===== config.mk =====
export PLATFORM = asap7
export DESIGN_NAME = serial_subtractor_flat
export DESIGN_NICKNAME = d
export VERILOG_FILES = /design/src/rtl/serial_subtractor_if.sv /design/src/rtl/serial_subtractor.sv /design/src/flat_wrapper.sv
export SDC_FILE = /design/constraint.sdc
export NUM_CORES = 1
export LEC_CHECK = 0
export ABC_CLOCK_PERIOD_IN_PS = 170
export CAP_MARGIN = 30
export CELL_PAD_IN_SITES_DETAIL_PLACEMENT = 0
export CELL_PAD_IN_SITES_GLOBAL_PLACEMENT = 1
export CORE_MARGIN = 1.5
export CORE_UTILIZATION = 44
export CORNER = BC
export DETAILED_ROUTE_END_ITERATION = 7
export DONT_BUFFER_PORTS = 1
export PLACE_DENSITY = 0.75
export SYNTH_ARGS = -nofsm -noshare
export SYNTH_HDL_FRONTEND = slang
export SYNTH_SLANG_ARGS = --single-unit
export TNS_END_PERCENT = 30

===== constraint.sdc =====
# times in ps, capacitances in fF
create_clock -name clk -period 170 [get_ports clk]
set_clock_uncertainty 15 [all_clocks]
set_input_delay 17 -clock clk [delete_from_list [all_inputs] [get_ports clk]]
set_output_delay 17 -clock clk [all_outputs]
set_load 3 [all_outputs]

===== src/rtl/serial_subtractor_if.sv =====
// Handshake and operand/result bundle for the bit-serial subtractor.
// The master drives start/a/b; the slave returns status and result.
interface serial_subtractor_if #(
  parameter int WIDTH = 8
);
  logic             start;
  logic [WIDTH-1:0] a;
  logic [WIDTH-1:0] b;
  logic             busy;
  logic             done;
  logic [WIDTH-1:0] diff;
  logic             borrow_out;
  logic             ovf;

  modport master (
    output start, a, b,
    input  busy, done, diff, borrow_out, ovf
  );

  modport slave (
    input  start, a, b,
    output busy, done, diff, borrow_out, ovf
  );
endinterface


===== src/rtl/serial_subtractor.sv =====
// Bit-serial a - b, LSB first, one full-subtractor cell per clock.
// Results are registered at the last bit and held until the next one.
module serial_subtractor #(
  parameter int WIDTH = 8
) (
  input  logic                 clk,
  input  logic                 rst,
  serial_subtractor_if.slave   bus
);

  localparam int CW = (WIDTH > 1) ? $clog2(WIDTH) : 1;
  localparam logic [CW-1:0] LAST = CW'(WIDTH - 1);

  typedef enum logic [1:0] {
    S_IDLE = 2'd0,
    S_RUN  = 2'd1,
    S_DONE = 2'd2
  } state_t;

  state_t           r_state;
  state_t           w_next;
  logic [WIDTH-1:0] r_sa;
  logic [WIDTH-1:0] r_sb;
  logic [WIDTH-1:0] r_res;
  logic [WIDTH-1:0] r_diff;
  logic [CW-1:0]    r_cnt;
  logic             r_bin;
  logic             r_amsb;
  logic             r_bmsb;
  logic             r_bout;
  logic             r_ovf;

  logic             w_x;
  logic             w_y;
  logic             w_d;
  logic             w_bout;
  logic             w_last;
  logic             w_accept;
  logic [WIDTH-1:0] w_res;

  assign w_x      = r_sa[0];
  assign w_y      = r_sb[0];
  assign w_d      = w_x ^ w_y ^ r_bin;
  assign w_bout   = (~w_x & w_y) | (~(w_x ^ w_y) & r_bin);
  assign w_last   = (r_cnt == LAST);
  assign w_accept = (r_state == S_IDLE) && bus.start;

  // Result bits enter at the MSB so the word is aligned after WIDTH shifts.
  generate
    if (WIDTH == 1) begin : g_res1
      assign w_res = w_d;
    end else begin : g_resn
      assign w_res = {w_d, r_res[WIDTH-1:1]};
    end
  endgenerate

  always_comb begin
    w_next = r_state;
    unique case (r_state)
      S_IDLE:  if (bus.start) w_next = S_RUN;
      S_RUN:   if (w_last) w_next = S_DONE;
      S_DONE:  w_next = S_IDLE;
      default: w_next = S_IDLE;
    endcase
  end

  always_ff @(posedge clk) begin
    if (rst) r_state <= S_IDLE;
    else     r_state <= w_next;
  end

  always_ff @(posedge clk) begin
    if (rst) begin
      r_sa   <= '0;
      r_sb   <= '0;
      r_res  <= '0;
      r_diff <= '0;
      r_cnt  <= '0;
      r_bin  <= 1'b0;
      r_amsb <= 1'b0;
      r_bmsb <= 1'b0;
      r_bout <= 1'b0;
      r_ovf  <= 1'b0;
    end else if (w_accept) begin
      r_sa   <= bus.a;
      r_sb   <= bus.b;
      r_bin  <= 1'b0;
      r_cnt  <= '0;
      r_amsb <= bus.a[WIDTH-1];
      r_bmsb <= bus.b[WIDTH-1];
    end else if (r_state == S_RUN) begin
      r_sa  <= r_sa >> 1;
      r_sb  <= r_sb >> 1;
      r_res <= w_res;
      r_bin <= w_bout;
      r_cnt <= r_cnt + 1'b1;
      if (w_last) begin
        r_diff <= w_res;
        r_bout <= w_bout;
        r_ovf  <= (r_amsb != r_bmsb) && (w_res[WIDTH-1] != r_amsb);
      end
    end
  end

  assign bus.busy       = (r_state == S_RUN);
  assign bus.done       = (r_state == S_DONE);
  assign bus.diff       = r_diff;
  assign bus.borrow_out = r_bout;
  assign bus.ovf        = r_ovf;

endmodule


===== src/flat_wrapper.sv =====
// flat-port wrapper written by rule: the top's interface ports become plain ports
module serial_subtractor_flat 
#(
  parameter int WIDTH = 8
)
  (clk, rst, bus_start, bus_a, bus_b, bus_busy, bus_done, bus_diff, bus_borrow_out, bus_ovf);
  serial_subtractor_if #(.WIDTH(WIDTH)) bus_i ();
  input  logic clk;
  input  logic rst;
  input wire logic [$bits(bus_i.start)-1:0] bus_start;
  input wire logic [$bits(bus_i.a)-1:0] bus_a;
  input wire logic [$bits(bus_i.b)-1:0] bus_b;
  output wire logic [$bits(bus_i.busy)-1:0] bus_busy;
  output wire logic [$bits(bus_i.done)-1:0] bus_done;
  output wire logic [$bits(bus_i.diff)-1:0] bus_diff;
  output wire logic [$bits(bus_i.borrow_out)-1:0] bus_borrow_out;
  output wire logic [$bits(bus_i.ovf)-1:0] bus_ovf;
  assign bus_i.start = bus_start;
  assign bus_i.a = bus_a;
  assign bus_i.b = bus_b;
  assign bus_busy = bus_i.busy;
  assign bus_done = bus_i.done;
  assign bus_diff = bus_i.diff;
  assign bus_borrow_out = bus_i.borrow_out;
  assign bus_ovf = bus_i.ovf;
  serial_subtractor #(.WIDTH(WIDTH)) u_core (.clk(clk), .rst(rst), .bus(bus_i));
endmodule

Word-level counts from Yosys, hierarchy flattened. Cells that the tools add are included.

Add/subtract/negate cells: 1. Eq/ne operators: 7. Multiplexer cells: 7. Bitwise gates (word level): 8. Reductions and logical operators: 8.

Operator list (count): $mux 8 (4); $mux 2 (2); $pmux 2 s2 (1); $reduce_and 2->1 (2); $add 3x1->3 const B (1); $eq 3x3->1 const B (1); $not 1->1 (3); $reduce_and 3->1 (1); $and 1x1->1 (2); $eq 2x1->1 const B (1); $eq 2x2->1 const B (1); $logic_and 1x1->1 (2); $logic_not 2->1 (1); $ne 1x1->1 (2); $ne 2x1->1 const B (1); $ne 2x2->1 const B (1); $reduce_bool 2->1 (1); $reduce_or 2->1 (1); $xor 1x1->1 (2); $or 1x1->1 (1).

Register bits: 42. Output and inout port bits: 12. Word-level logic and storage cells: 42.

Longest topological paths before layout. Gate-level depths: netlist of run 1.

Depth in word-level cells: 4. Gate-level depth with buffers: 6.

Worst setup path after synthesis of run 1. No wires, ideal clock.

Path kind: reg2reg. Start point: register u_core.r_sb[0]. End point: register u_core.r_ovf, in the netlist u_core.bus.ovf. Data arrival time: 162.5 ps. Slack: -22.7 ps. Stages on the path, launching flop included: 6. Buffers on the path: 0. Cells stage by stage: DFFHQNx1 > INVx1 > FAx1 > AND3x1 > OR3x1 > AND3x2.

Word-level cells in the longest chain between the ends: 4.

RTL lines: start: declaration (RTL line serial_subtractor.sv:23) `logic [WIDTH-1:0] r_sb;`; start signal: assignment (RTL line serial_subtractor.sv:86) `r_sb <= bus.b;`; start signal: assignment (RTL line serial_subtractor.sv:93) `r_sb <= r_sb >> 1;`; $xor 1x1->1 (2 in a row) (RTL line serial_subtractor.sv:43) `assign w_d = w_x ^ w_y ^ r_bin;`; net u_core.w_d (RTL line serial_subtractor.sv:35) `logic w_d;`; $ne 1x1->1 (RTL line serial_subtractor.sv:100) `r_ovf <= (r_amsb != r_bmsb) && (w_res[WIDTH-1] != r_amsb);`; $logic_and 1x1->1 (RTL line serial_subtractor.sv:100); end signal: assignment (RTL line serial_subtractor.sv:100); end: declaration (RTL line serial_subtractor.sv:31) `logic r_ovf;`.

The timed path passes the listed nets, and every way through them passes these cells. A chain may end at the register's enable or synchronous reset.

Final worst setup path of run 1.
Start point: register u_core.r_bin. End point: register u_core.r_ovf, in the netlist u_core.bus.ovf.

Word-level cells in the longest chain between the ends: 3.

RTL lines: start: declaration (RTL line serial_subtractor.sv:27) `logic r_bin;`; start signal: assignment (RTL line serial_subtractor.sv:95) `r_bin <= w_bout;`; $xor 1x1->1 (RTL line serial_subtractor.sv:43); net u_core.w_d (RTL line serial_subtractor.sv:35); $ne 1x1->1 (RTL line serial_subtractor.sv:100); $logic_and 1x1->1 (RTL line serial_subtractor.sv:100).

The timed path passes the listed nets, and every way through them passes these cells.

==> impl_metrics.py, run 1 <==
metrics = {
    "run": {
        "timing.max_cap.violations": 0,
    },
    "timing": {
        "timing.final.ws_setup_ps": -3.084,
        "max_slew.worst_pin.slew_ps": 50.37,
        "fin_setup_tns_ps": -4.991,
        "hold_viol": 0,
        "maxSlewViolCount": 0,
        "finalCritPeriodShare": 1.018,
        "post-route-min-period_ps": 173.1,
        "grt_setup_unrepaired": "true",
        "max_freq_mhz": 5778,
        "whs_ps": 2.157,
        "final-setup-viol-count": 2,
        "timing.slew.headroom": 0.8426,
    },
    "outcome": {
        "failed_checks": "negative setup slack",
        "status": "finished, violations left",
    },
    "setup_path": {
        "critical_path.endpoint": "u_core.bus.ovf$_SDFFE_PP0P_",
        "timing_worst_setup_path_type": "register to register",
        "timing.critical_path.required_ps": 190,
        "timing.critical_path.arrival_ps": 193,
        "reg2reg_setup_slack_ps": -3,
        "critPathMaxFanout": 4,
        "timing.reg2reg.worst_path_depth": 6,
        "crit_path_end_kind": "register",
        "crit-reg2reg-launch": "u_core.r_bin$_SDFFE_PP0P_",
        "critPathLaunch": "u_core.r_bin$_SDFFE_PP0P_",
        "worstReg2RegEnd": "u_core.bus.ovf$_SDFFE_PP0P_",
        "worst_setup_path_start_kind": "register",
    },
    "logic_synthesis": {
        "postSynthAreaPerCell_um2": 0.1304,
        "area_contributors_post_synth": "DFFHQNx1_ASAP7_75t_R, NAND2x1_ASAP7_75t_R, OA211x2_ASAP7_75t_R, AO32x1_ASAP7_75t_R, AND2x2_ASAP7_75t_R",
        "syn_nets": 224,
        "yosys.area.top_type_share": 0.4493,
        "yosys_register_bits": 41,
        "dominantRegCellSynth": "DFFHQNx1_ASAP7_75t_R",
        "asyncSetResetFlopFracSynth": 0,
        "yosys.cell_count.top_type": "DFFHQNx1_ASAP7_75t_R",
        "yosys.cell_types.count": 26,
        "synth_commonest_cells": "DFFHQNx1_ASAP7_75t_R, NAND2x1_ASAP7_75t_R, INVx1_ASAP7_75t_R, OA211x2_ASAP7_75t_R, AND2x2_ASAP7_75t_R",
        "mappedNetlistArea_um2": 26.61,
        "synthCells": 204,
        "yosysWarningCount": 1,
        "post-synth-top-area-cell": "DFFHQNx1_ASAP7_75t_R",
        "ys_seq_area_frac": 0.4493,
    },
    "finish": {
        "design.final.nets": 298,
        "multi_input_comb_area_um2": 12.41,
        "layout-drive-gt1-share": 0.4982,
        "area_delta_synth_final_pct": 31.07,
        "sequential_cell_area_um2": 11.97,
        "layout.core_utilization": 0.5974,
        "layoutNonFillerInstCount": 335,
        "num_antenna_cells": 0,
        "fill_cells": 292,
    },
    "clock_network": {
        "cts_max_level": 2,
        "tritoncts.num_buffers": 5,
        "cts_root_buffer": "BUFx2_ASAP7_75t_R",
        "tritoncts": "built",
        "clkSlewWorstSetupHoldPaths_ps": 29,
        "cts_sinks": 41,
        "clk_latency_ps": 39,
        "cts.path.max_buffers": 2,
    },
    "routing": {
        "detail_route.drc_violations": 0,
        "detail_route.wl_per_cell_um": 1.528,
        "drt_first_pass_iters": 3,
        "drt_wl_total_um": 512,
        "detail_route.iter0.violations": 62,
        "route.antenna.remaining_nets": 0,
        "routed_via_count_divided_by_cell_count": 5.904,
        "num_vias": 1978,
    },
    "floorplanning": {
        "std_cell_rows": 28,
        "dieArea_um2": 116.1,
        "vertical_die_dimension_um": 10.78,
        "die_width_um": 10.78,
        "ioPinCount": 31,
        "starting_utilization_of_the_core_area": 0.4558,
        "core_region_area_um2": 58.38,
    },
    "power_and_ir_drop": {
        "vdd.ir_drop.worst_uv": 5478,
        "cellLeakagePower_uw": 0.02308,
        "fin_total_pwr_uw": 794.4,
        "power-per-cell-area_nw_per_um2": 22780,
    },
    "placed_design": {
        "io_buffers": 0,
        "detailed_place_hpwl_um": 337.4,
        "post-place-cells": 267,
        "gp_congestion": 0.5015,
    },
    "global_routing": {
        "gr-max-usage-layer": "M3",
        "grt_first_pass_wirelength_um": 856,
        "gr-usage-m2": 0.1166,
        "grt.m4_usage": 0.02020,
        "use_m3": 0.1232,
        "maximum_number_of_pins_on_one_net_before_global_route_repair": 33,
        "first_global_vias": 1975,
        "globalRouteOverflowTotal": 0,
        "grt_usage": 0.05754,
    },
    "min_path": {
        "hold_path.class": "primary input to register",
        "holdCritStartpoint": "bus_b[0]",
    },
}
## routing by layer
| layer | part of all wire | routed length (um) |
|---|---|---|
| M2 | 0.38 | 197 |
| M3 | 0.50 | 256 |
| M4 | 0.074 | 38 |
| M5 | 0.037 | 19 |
| M6 | 0 | 0 |
| M7 | 0 | 0 |
## worst min path at each step
stage	endpoint	slack (ps)	cells past startpoint
after floorplan	u_core.r_sa[7]$_SDFFE_PP0P_	9	2
after global placement	u_core.r_sb[7]$_SDFFE_PP0P_	-2	1
after detailed placement	u_core.r_sb[7]$_SDFFE_PP0P_	-3	1
after CTS	u_core.r_sa[0]$_SDFFE_PP0P_	1	4
after global routing	u_core.r_sa[0]$_SDFFE_PP0P_	0.6	4
final	u_core.r_sb[0]$_SDFFE_PP0P_	2	4
## registers in the layout, summed over array words and instances, names as in the netlist
signal,count
u_core.bus.borrow_out,1
u_core.r_state,2
u_core.bus.ovf,1
u_core.r_res,7
u_core.r_bin,1
u_core.r_amsb,1
u_core.r_cnt,3
u_core.r_sb,8
u_core.r_bmsb,1
u_core.bus.diff,8
u_core.r_sa,8
## area by class of cell
| class | count | share of cell area |
|---|---|---|
| Sequential cell | 41 | 0.3432 |
| Clock buffer | 8 | 0.02383 |
| Inverter | 27 | 0.03679 |
| Timing Repair Buffer | 81 | 0.1936 |
| Tap cell | 56 | 0.04682 |
| Multi-Input combinational cell | 122 | 0.3558 |
## placed cells by master, fill, tap and decap left out, types with 2 or more instances in the layout
master,synthesis,final
OR3x1_ASAP7_75t_R,6,6
BUFx3_ASAP7_75t_R,3,22
DFFHQNx1_ASAP7_75t_R,41,40
NAND2x1_ASAP7_75t_R,34,33
AO32x1_ASAP7_75t_R,14,14
NAND2x2_ASAP7_75t_R,2,3
BUFx6f_ASAP7_75t_R,2,4
AND2x2_ASAP7_75t_R,15,14
AOI21x1_ASAP7_75t_R,2,2
OA21x2_ASAP7_75t_R,6,6
NOR2x1_ASAP7_75t_R,6,6
AND3x1_ASAP7_75t_R,5,4
INVx2_ASAP7_75t_R,1,3
OA211x2_ASAP7_75t_R,17,17
BUFx4f_ASAP7_75t_R,1,3
BUFx2_ASAP7_75t_R,8,58
INVx1_ASAP7_75t_R,25,23
AO21x1_ASAP7_75t_R,8,8
## critical path, stage by stage (launching register included)
cell and delay, ps:
DFFHQNx1_ASAP7_75t_R 43, INVx2_ASAP7_75t_R 11, FAx1_ASAP7_75t_R 30, BUFx3_ASAP7_75t_R 20
AND3x1_ASAP7_75t_R 18, OR3x1_ASAP7_75t_R 11, AND3x2_ASAP7_75t_R 20
## cells by family after synthesis
kind of cell / Yosys count / synth area share
simple gates: 72 / 0.2455
buf+inv: 41 / 0.09315
compound gates: 48 / 0.1984
fa+ha+maj: 1 / 0.007671
xor+xnor: 1 / 0.006027
flops: 41 / 0.4493
## per-stage QoR
step	area [um2]	setup WS, ps
after floorplan	26.61	-21.82
after global placement	29.00	-3.372
after detailed placement	29.00	-7.698
after CTS	34.25	-3.830
after global routing	34.88	-10.27
final	34.88	-3.084
## what timing repair did
item / in CTS / in global routing
setup buffers: 4 / 2
endpoints found under the hold margin: 25 / 0
setup endpoints to repair: 2 / 16
resized for setup: 7 / 9
hold buffers: 54 / 0
pin swaps: 3 / 1
## where the power goes
group	internal, uW	switching (uW)
Combinational	90.0	71.2
Sequential	391	14.5
Clock	108	120
No activity file was read; power rests on OpenSTA's default activity.
==> run 2: changes to the inputs <==
--- a/constraint.sdc
+++ b/constraint.sdc
@@ -5,2 +5,2 @@
 set_output_delay 17 -clock clk [all_outputs]
-set_load 3 [all_outputs]
+set_load 5 [all_outputs]
==> impl_metrics.py, run 2 (same netlist as run 1, synthesis figures left out) <==
metrics = {
    "placed_design": {
        "detailed_place.area_um2": 29.00,
        "pre_cts_ws_ps": -7.698,
        "gp_congestion": 0.5015,
        "detailed_place_hpwl_um": 337.4,
        "io_buffers": 0,
    },
    "routing": {
        "num_vias": 1957,
        "detail_route.iter0.violations": 79,
        "m3RoutedLength_um": 250,
        "route.layer.m2.wl_um": 189,
        "detail_route.drc_violations": 0,
        "detailroute.wirelength.m4_um": 40,
        "route.antenna.remaining_nets": 0,
        "routed_via_count_divided_by_cell_count": 5.895,
        "drt_first_pass_iters": 4,
        "drt_wl_total_um": 501,
        "detail_route.wl_per_cell_um": 1.509,
    },
    "setup_path": {
        "reg2reg_setup_slack_ps": -2,
        "timing.reg2reg.worst_path_depth": 6,
        "timing_worst_setup_path_type": "register to output port",
        "timing.critical_path.arrival_ps": 142,
        "critPathMaxFanout": 4,
        "timing.critical_path.required_ps": 138,
        "crit_path_end_kind": "output port",
        "worst_setup_path_start_kind": "register",
        "crit-reg2reg-launch": "u_core.r_sb[0]$_SDFFE_PP0P_",
        "critPathLaunch": "u_core.r_state[1]$_SDFFE_PP0P_",
        "worstReg2RegEnd": "u_core.bus.ovf$_SDFFE_PP0P_",
    },
    "power_and_ir_drop": {
        "fin_total_pwr_uw": 786.7,
        "cellLeakagePower_uw": 0.02233,
        "power-per-cell-area_nw_per_um2": 22960,
        "vdd.ir_drop.worst_uv": 5469,
    },
    "outcome": {
        "status": "finished, violations left",
        "failed_checks": "negative setup slack",
    },
    "floorplanning": {
        "vertical_die_dimension_um": 10.78,
        "die_width_um": 10.78,
        "dieArea_um2": 116.1,
        "starting_utilization_of_the_core_area": 0.4558,
        "ioPinCount": 31,
        "std_cell_rows": 28,
        "core_region_area_um2": 58.38,
    },
    "clock_network": {
        "tritoncts.num_buffers": 5,
        "cts.path.max_buffers": 2,
        "clk_latency_ps": 39,
        "cts_root_buffer": "BUFx2_ASAP7_75t_R",
        "clkSlewWorstSetupHoldPaths_ps": 28,
        "cts_max_level": 2,
        "cts_sinks": 41,
        "tritoncts": "built",
    },
    "timing": {
        "max_freq_mhz": 5740,
        "max_slew.worst_pin.slew_ps": 50.71,
        "post-route-min-period_ps": 174.2,
        "final-setup-viol-count": 5,
        "timing.slew.headroom": 0.8415,
        "timing.final.ws_setup_ps": -4.228,
        "hold_viol": 0,
        "grt_setup_unrepaired": "true",
        "finalCritPeriodShare": 1.025,
        "maxSlewViolCount": 0,
    },
    "min_path": {
        "hold_path.class": "primary input to register",
        "hold_path_end": "u_core.r_sb[0]$_SDFFE_PP0P_",
        "min_delay_path_depth": 4,
        "holdCritStartpoint": "bus_b[0]",
    },
    "finish": {
        "fill_cells": 299,
        "layout-drive-gt1-share": 0.4819,
        "area_delta_synth_final_pct": 28.77,
        "num_antenna_cells": 0,
        "final_area_um2": 34.26,
        "layout_common_cells": "BUFx2_ASAP7_75t_R, DFFHQNx1_ASAP7_75t_R, NAND2x1_ASAP7_75t_R",
        "design.final.nets": 295,
        "layout_commonest_cell": "BUFx2_ASAP7_75t_R",
    },
    "global_routing": {
        "first_global_vias": 1961,
        "grt_first_pass_wirelength_um": 852,
        "globalRouteOverflowTotal": 0,
        "maximum_number_of_pins_on_one_net_before_global_route_repair": 33,
        "grt_usage": 0.05723,
    },
    "run": {
        "timing.max_cap.violations": 0,
    },
}
run 2: power breakdown:
| group | internal (uW) | switching [uW] |
|---|---|---|
| registers | 391 | 14.2 |
| logic | 85.4 | 69.9 |
| clock network | 108 | 118 |
| total | 584 | 202 |
run 2: metal layers:
| layer | part of all wire | up-vias | global-route usage |
|---|---|---|---|
| M7 | 0 | - | 0 |
| M3 | 0.50 | 83 | 0.1207 |
| M4 | 0.080 | 22 | 0.02020 |
| M1 | - | 819 | - |
| M2 | 0.38 | 1033 | 0.1178 |
| M6 | 0 | 0 | 0 |
| M5 | 0.040 | 0 | 0.01834 |
run 2: how the worst max path moves through the flow:
| stage | depth (start not counted) | endpoint | slack [ps] |
|---|---|---|---|
| after CTS | 4 | bus_busy | -5 |
| final | 4 | bus_busy | -4 |
| after global placement | 6 | u_core.bus.ovf$_SDFFE_PP0P_ | -3 |
| after global routing | 4 | bus_busy | -10 |
| after floorplan | 5 | u_core.bus.ovf$_SDFFE_PP0P_ | -22 |
| after detailed placement | 6 | u_core.bus.ovf$_SDFFE_PP0P_ | -8 |
run 2: what timing repair did:
item,in CTS,in global routing
setup buffers,2,1
setup endpoints to repair,3,18
cloned,0,0
hold buffers,54,0
gates resized for setup,6,1
pin swaps,1,4
hold endpoints to repair,25,0
run 2: area by class of cell:
type | count | area (um2) | share of cell area
well taps | 56 | 1.633 | 0.04766
clock buffers | 8 | 0.8311 | 0.02426
inverters | 27 | 1.268 | 0.03702
multi-input cells | 122 | 12.23 | 0.3570
repair buffers | 78 | 6.328 | 0.1847
flip-flops and latches | 41 | 11.97 | 0.3494
run 2: critical path: stages (launching register included):
cell and delay (ps):
DFFHQNx1_ASAP7_75t_R 48, BUFx3_ASAP7_75t_R 20, NAND2x2_ASAP7_75t_R 12, INVx5_ASAP7_75t_R 7, BUFx6f_ASAP7_75t_R 14
run 2: metrics by stage:
| step | utilization | instances | hold WS, ps | TNS [ps] |
|---|---|---|---|---|
| finish | 0.5869 | 332 | 2.476 | -8.877 |
| floorplan | - | 204 | 8.953 | -105.0 |
| CTS | 0.5852 | 331 | 1.487 | -9.902 |
| global route | 0.5869 | 332 | 0.6662 | -47.50 |
| detailed placement | 0.4968 | 267 | -2.526 | -7.698 |
| global placement | 0.4968 | 267 | -2.446 | -3.372 |
==> run 3: changes to the inputs <==
Settings changed: CELL_PAD_IN_SITES_DETAIL_PLACEMENT 0 to 1, CELL_PAD_IN_SITES_GLOBAL_PLACEMENT 1 to 2, CORE_UTILIZATION 44 to 36.
==> impl_metrics.py, run 3 (same netlist as run 1, synthesis figures left out) <==
metrics = {
    "outcome": {
        "status": "finished, violations left",
        "failed_checks": "negative setup slack",
    },
    "global_routing": {
        "maximum_number_of_pins_on_one_net_before_global_route_repair": 33,
        "grt_first_pass_wirelength_um": 988,
        "globalRouteOverflowTotal": 0,
        "grt_usage": 0.05591,
        "first_global_vias": 2112,
    },
    "clock_network": {
        "cts_root_buffer": "BUFx2_ASAP7_75t_R",
        "cts_sinks": 41,
        "tritoncts": "built",
        "clkSlewWorstSetupHoldPaths_ps": 27,
        "cts_max_level": 2,
        "cts.path.max_buffers": 2,
        "tritoncts.num_buffers": 5,
        "clk_latency_ps": 40,
    },
    "floorplanning": {
        "core_region_area_um2": 71.41,
        "std_cell_rows": 31,
        "vertical_die_dimension_um": 11.60,
        "dieArea_um2": 134.5,
        "starting_utilization_of_the_core_area": 0.3726,
        "die_width_um": 11.60,
        "ioPinCount": 31,
    },
    "setup_path": {
        "critPathMaxFanout": 2,
        "timing.critical_path.cells": "INVx2 > FAx1 > BUFx3 > AND3x1 > OR3x1 > AND3x2",
        "reg2reg_setup_slack_ps": -14,
        "timing.critical_path.slowest_stage_cell": "DFFHQNx1_ASAP7_75t_R",
        "crit-reg2reg-launch": "u_core.r_sb[0]$_SDFFE_PP0P_",
        "timing_worst_setup_path_type": "register to register",
        "worst_setup_path_start_kind": "register",
        "timing.reg2reg.worst_path_depth": 6,
        "slowest_delay_ps": 44,
        "timing.critical_path.arrival_ps": 203,
        "critPathLaunch": "u_core.r_sb[0]$_SDFFE_PP0P_",
        "critical_path.endpoint": "u_core.bus.ovf$_SDFFE_PP0P_",
        "crit_path_end_kind": "register",
        "worstReg2RegEnd": "u_core.bus.ovf$_SDFFE_PP0P_",
        "timing.critical_path.required_ps": 189,
    },
    "finish": {
        "layoutNonFillerInstCount": 349,
        "area_delta_synth_final_pct": 33.70,
        "layout.core_utilization": 0.4982,
        "layout_commonest_cell": "BUFx2_ASAP7_75t_R",
        "design.final.nets": 307,
        "layout_common_cells": "BUFx2_ASAP7_75t_R, DFFHQNx1_ASAP7_75t_R, NAND2x1_ASAP7_75t_R",
        "num_antenna_cells": 0,
        "layout-drive-gt1-share": 0.5087,
    },
    "power_and_ir_drop": {
        "power.share.switching": 0.2714,
        "power-per-cell-area_nw_per_um2": 22070,
        "vdd.ir_drop.worst_uv": 3833,
        "comb_power_share": 0.223,
        "cellLeakagePower_uw": 0.02349,
        "p_clk_frac": 0.261,
        "switchingPower_uw": 213.1,
        "p_int_uw": 571.9,
        "power_frac_seq": 0.516,
    },
    "routing": {
        "detail_route.wl_per_cell_um": 1.805,
        "detail_route.iter0.violations": 67,
        "drt_first_pass_iters": 4,
        "routed_via_count_divided_by_cell_count": 5.943,
        "route.antenna.remaining_nets": 0,
        "drt_wl_total_um": 630,
        "detail_route.drc_violations": 0,
        "num_vias": 2074,
    },
    "min_path": {
        "hold_path.class": "primary input to register",
    },
    "placed_design": {
        "detailed_place_hpwl_um": 367.9,
        "gp_congestion": 0.5268,
        "io_buffers": 0,
        "pre_cts_ws_ps": -20.76,
        "post-place-cells": 273,
    },
    "run": {
        "timing.max_cap.violations": 0,
    },
    "timing": {
        "hold_viol": 0,
        "max_freq_mhz": 5445,
        "maxSlewViolCount": 0,
        "max_slew.worst_pin.slew_ps": 54.42,
        "timing.final.ws_setup_ps": -13.65,
        "timing.slew.headroom": 0.8299,
        "final-setup-viol-count": 11,
        "post-route-min-period_ps": 183.7,
        "finalCritPeriodShare": 1.080,
        "grt_setup_unrepaired": "true",
        "whs_ps": 3.178,
    },
}
-- run 3: cell types whose count changed in the layout (fill, tap and decap cells not counted), sizes merged --
cell / before / now
INV: 27 / 29
BUF: 86 / 95
-- run 3: final cells by class --
type | instances | area (um2)
multi-input combinational | 122 | 12.35
sequential | 41 | 11.96
clock inverter | 1 | 0.07290
inverter | 27 | 1.298
timing repair inverter | 1 | 0.05832
clock buffer | 6 | 0.5978
tap | 62 | 1.808
timing repair buffer | 89 | 7.436
fill | 495 | 35.84
-- run 3: repair_timing --
item / in CTS / in global routing
hold buffers: 56 / 0
pin swaps: 7 / 2
cloned: 1 / 1
setup buffers: 4 / 8
endpoints found under the hold margin: 25 / 0
endpoints found under the setup margin: 13 / 31
resized for setup: 10 / 5
-- run 3: critical path: cells and delay by family (launching register included) --
family                   cells  cell delay (ps)
flip-flops                   1               44
buffers and inverters        2               30
adder cells (fa/ha/maj)      1               40
AND/OR/NAND/NOR              3               49
-- run 3: how the worst min path moves through the flow --
| stage | startpoint | end | slack, ps | cells past startpoint |
|---|---|---|---|---|
| after global routing | bus_start | u_core.r_sa[0]$_SDFFE_PP0P_ | 2 | 4 |
| after floorplan | bus_a[7] | u_core.r_sa[7]$_SDFFE_PP0P_ | 9 | 2 |
| after CTS | bus_start | u_core.r_sb[0]$_SDFFE_PP0P_ | 1 | 4 |
| after global placement | rst | u_core.r_sa[7]$_SDFFE_PP0P_ | -2 | 1 |
| after detailed placement | rst | u_core.r_sa[7]$_SDFFE_PP0P_ | -2 | 1 |
| final | bus_start | u_core.r_sb[0]$_SDFFE_PP0P_ | 3 | 4 |
-- run 3: power groups by stage --
stage               clock network (uW)  registers [uW]  logic (uW)
detailed placement                   0             419         124
global placement                     0             419         122
finish                             205             405         175
CTS                                207             405         162
global route                       219             407         182
floorplan                            0             419         103
-- run 3: per-stage QoR --
| stage | cell area [um2] | total power [uW] | TNS (ps) |
|---|---|---|---|
| 5_1_grt | 35.58 | 807.6 | -118.5 |
| 2_1_floorplan | 26.61 | 522.7 | -105.0 |
| 4_1_cts | 34.69 | 773.9 | -70.45 |
| 3_5_place_dp | 29.23 | 543.3 | -73.65 |
| 6_report | 35.58 | 785.0 | -34.54 |
| 3_3_place_gp | 29.23 | 540.9 | -50.17 |
-- run 3: metal layers --
layer  up-vias  routed length (um)  global-route usage  part of all wire
M7           -                   0                   0                 0
M6           0                   0                   0                 0
M5           0                  22             0.01850             0.035
M4          21                  52             0.02028             0.083
M3         104                 318              0.1195              0.50
M2        1107                 237              0.1126              0.38
M1         842                   -                   -                 -
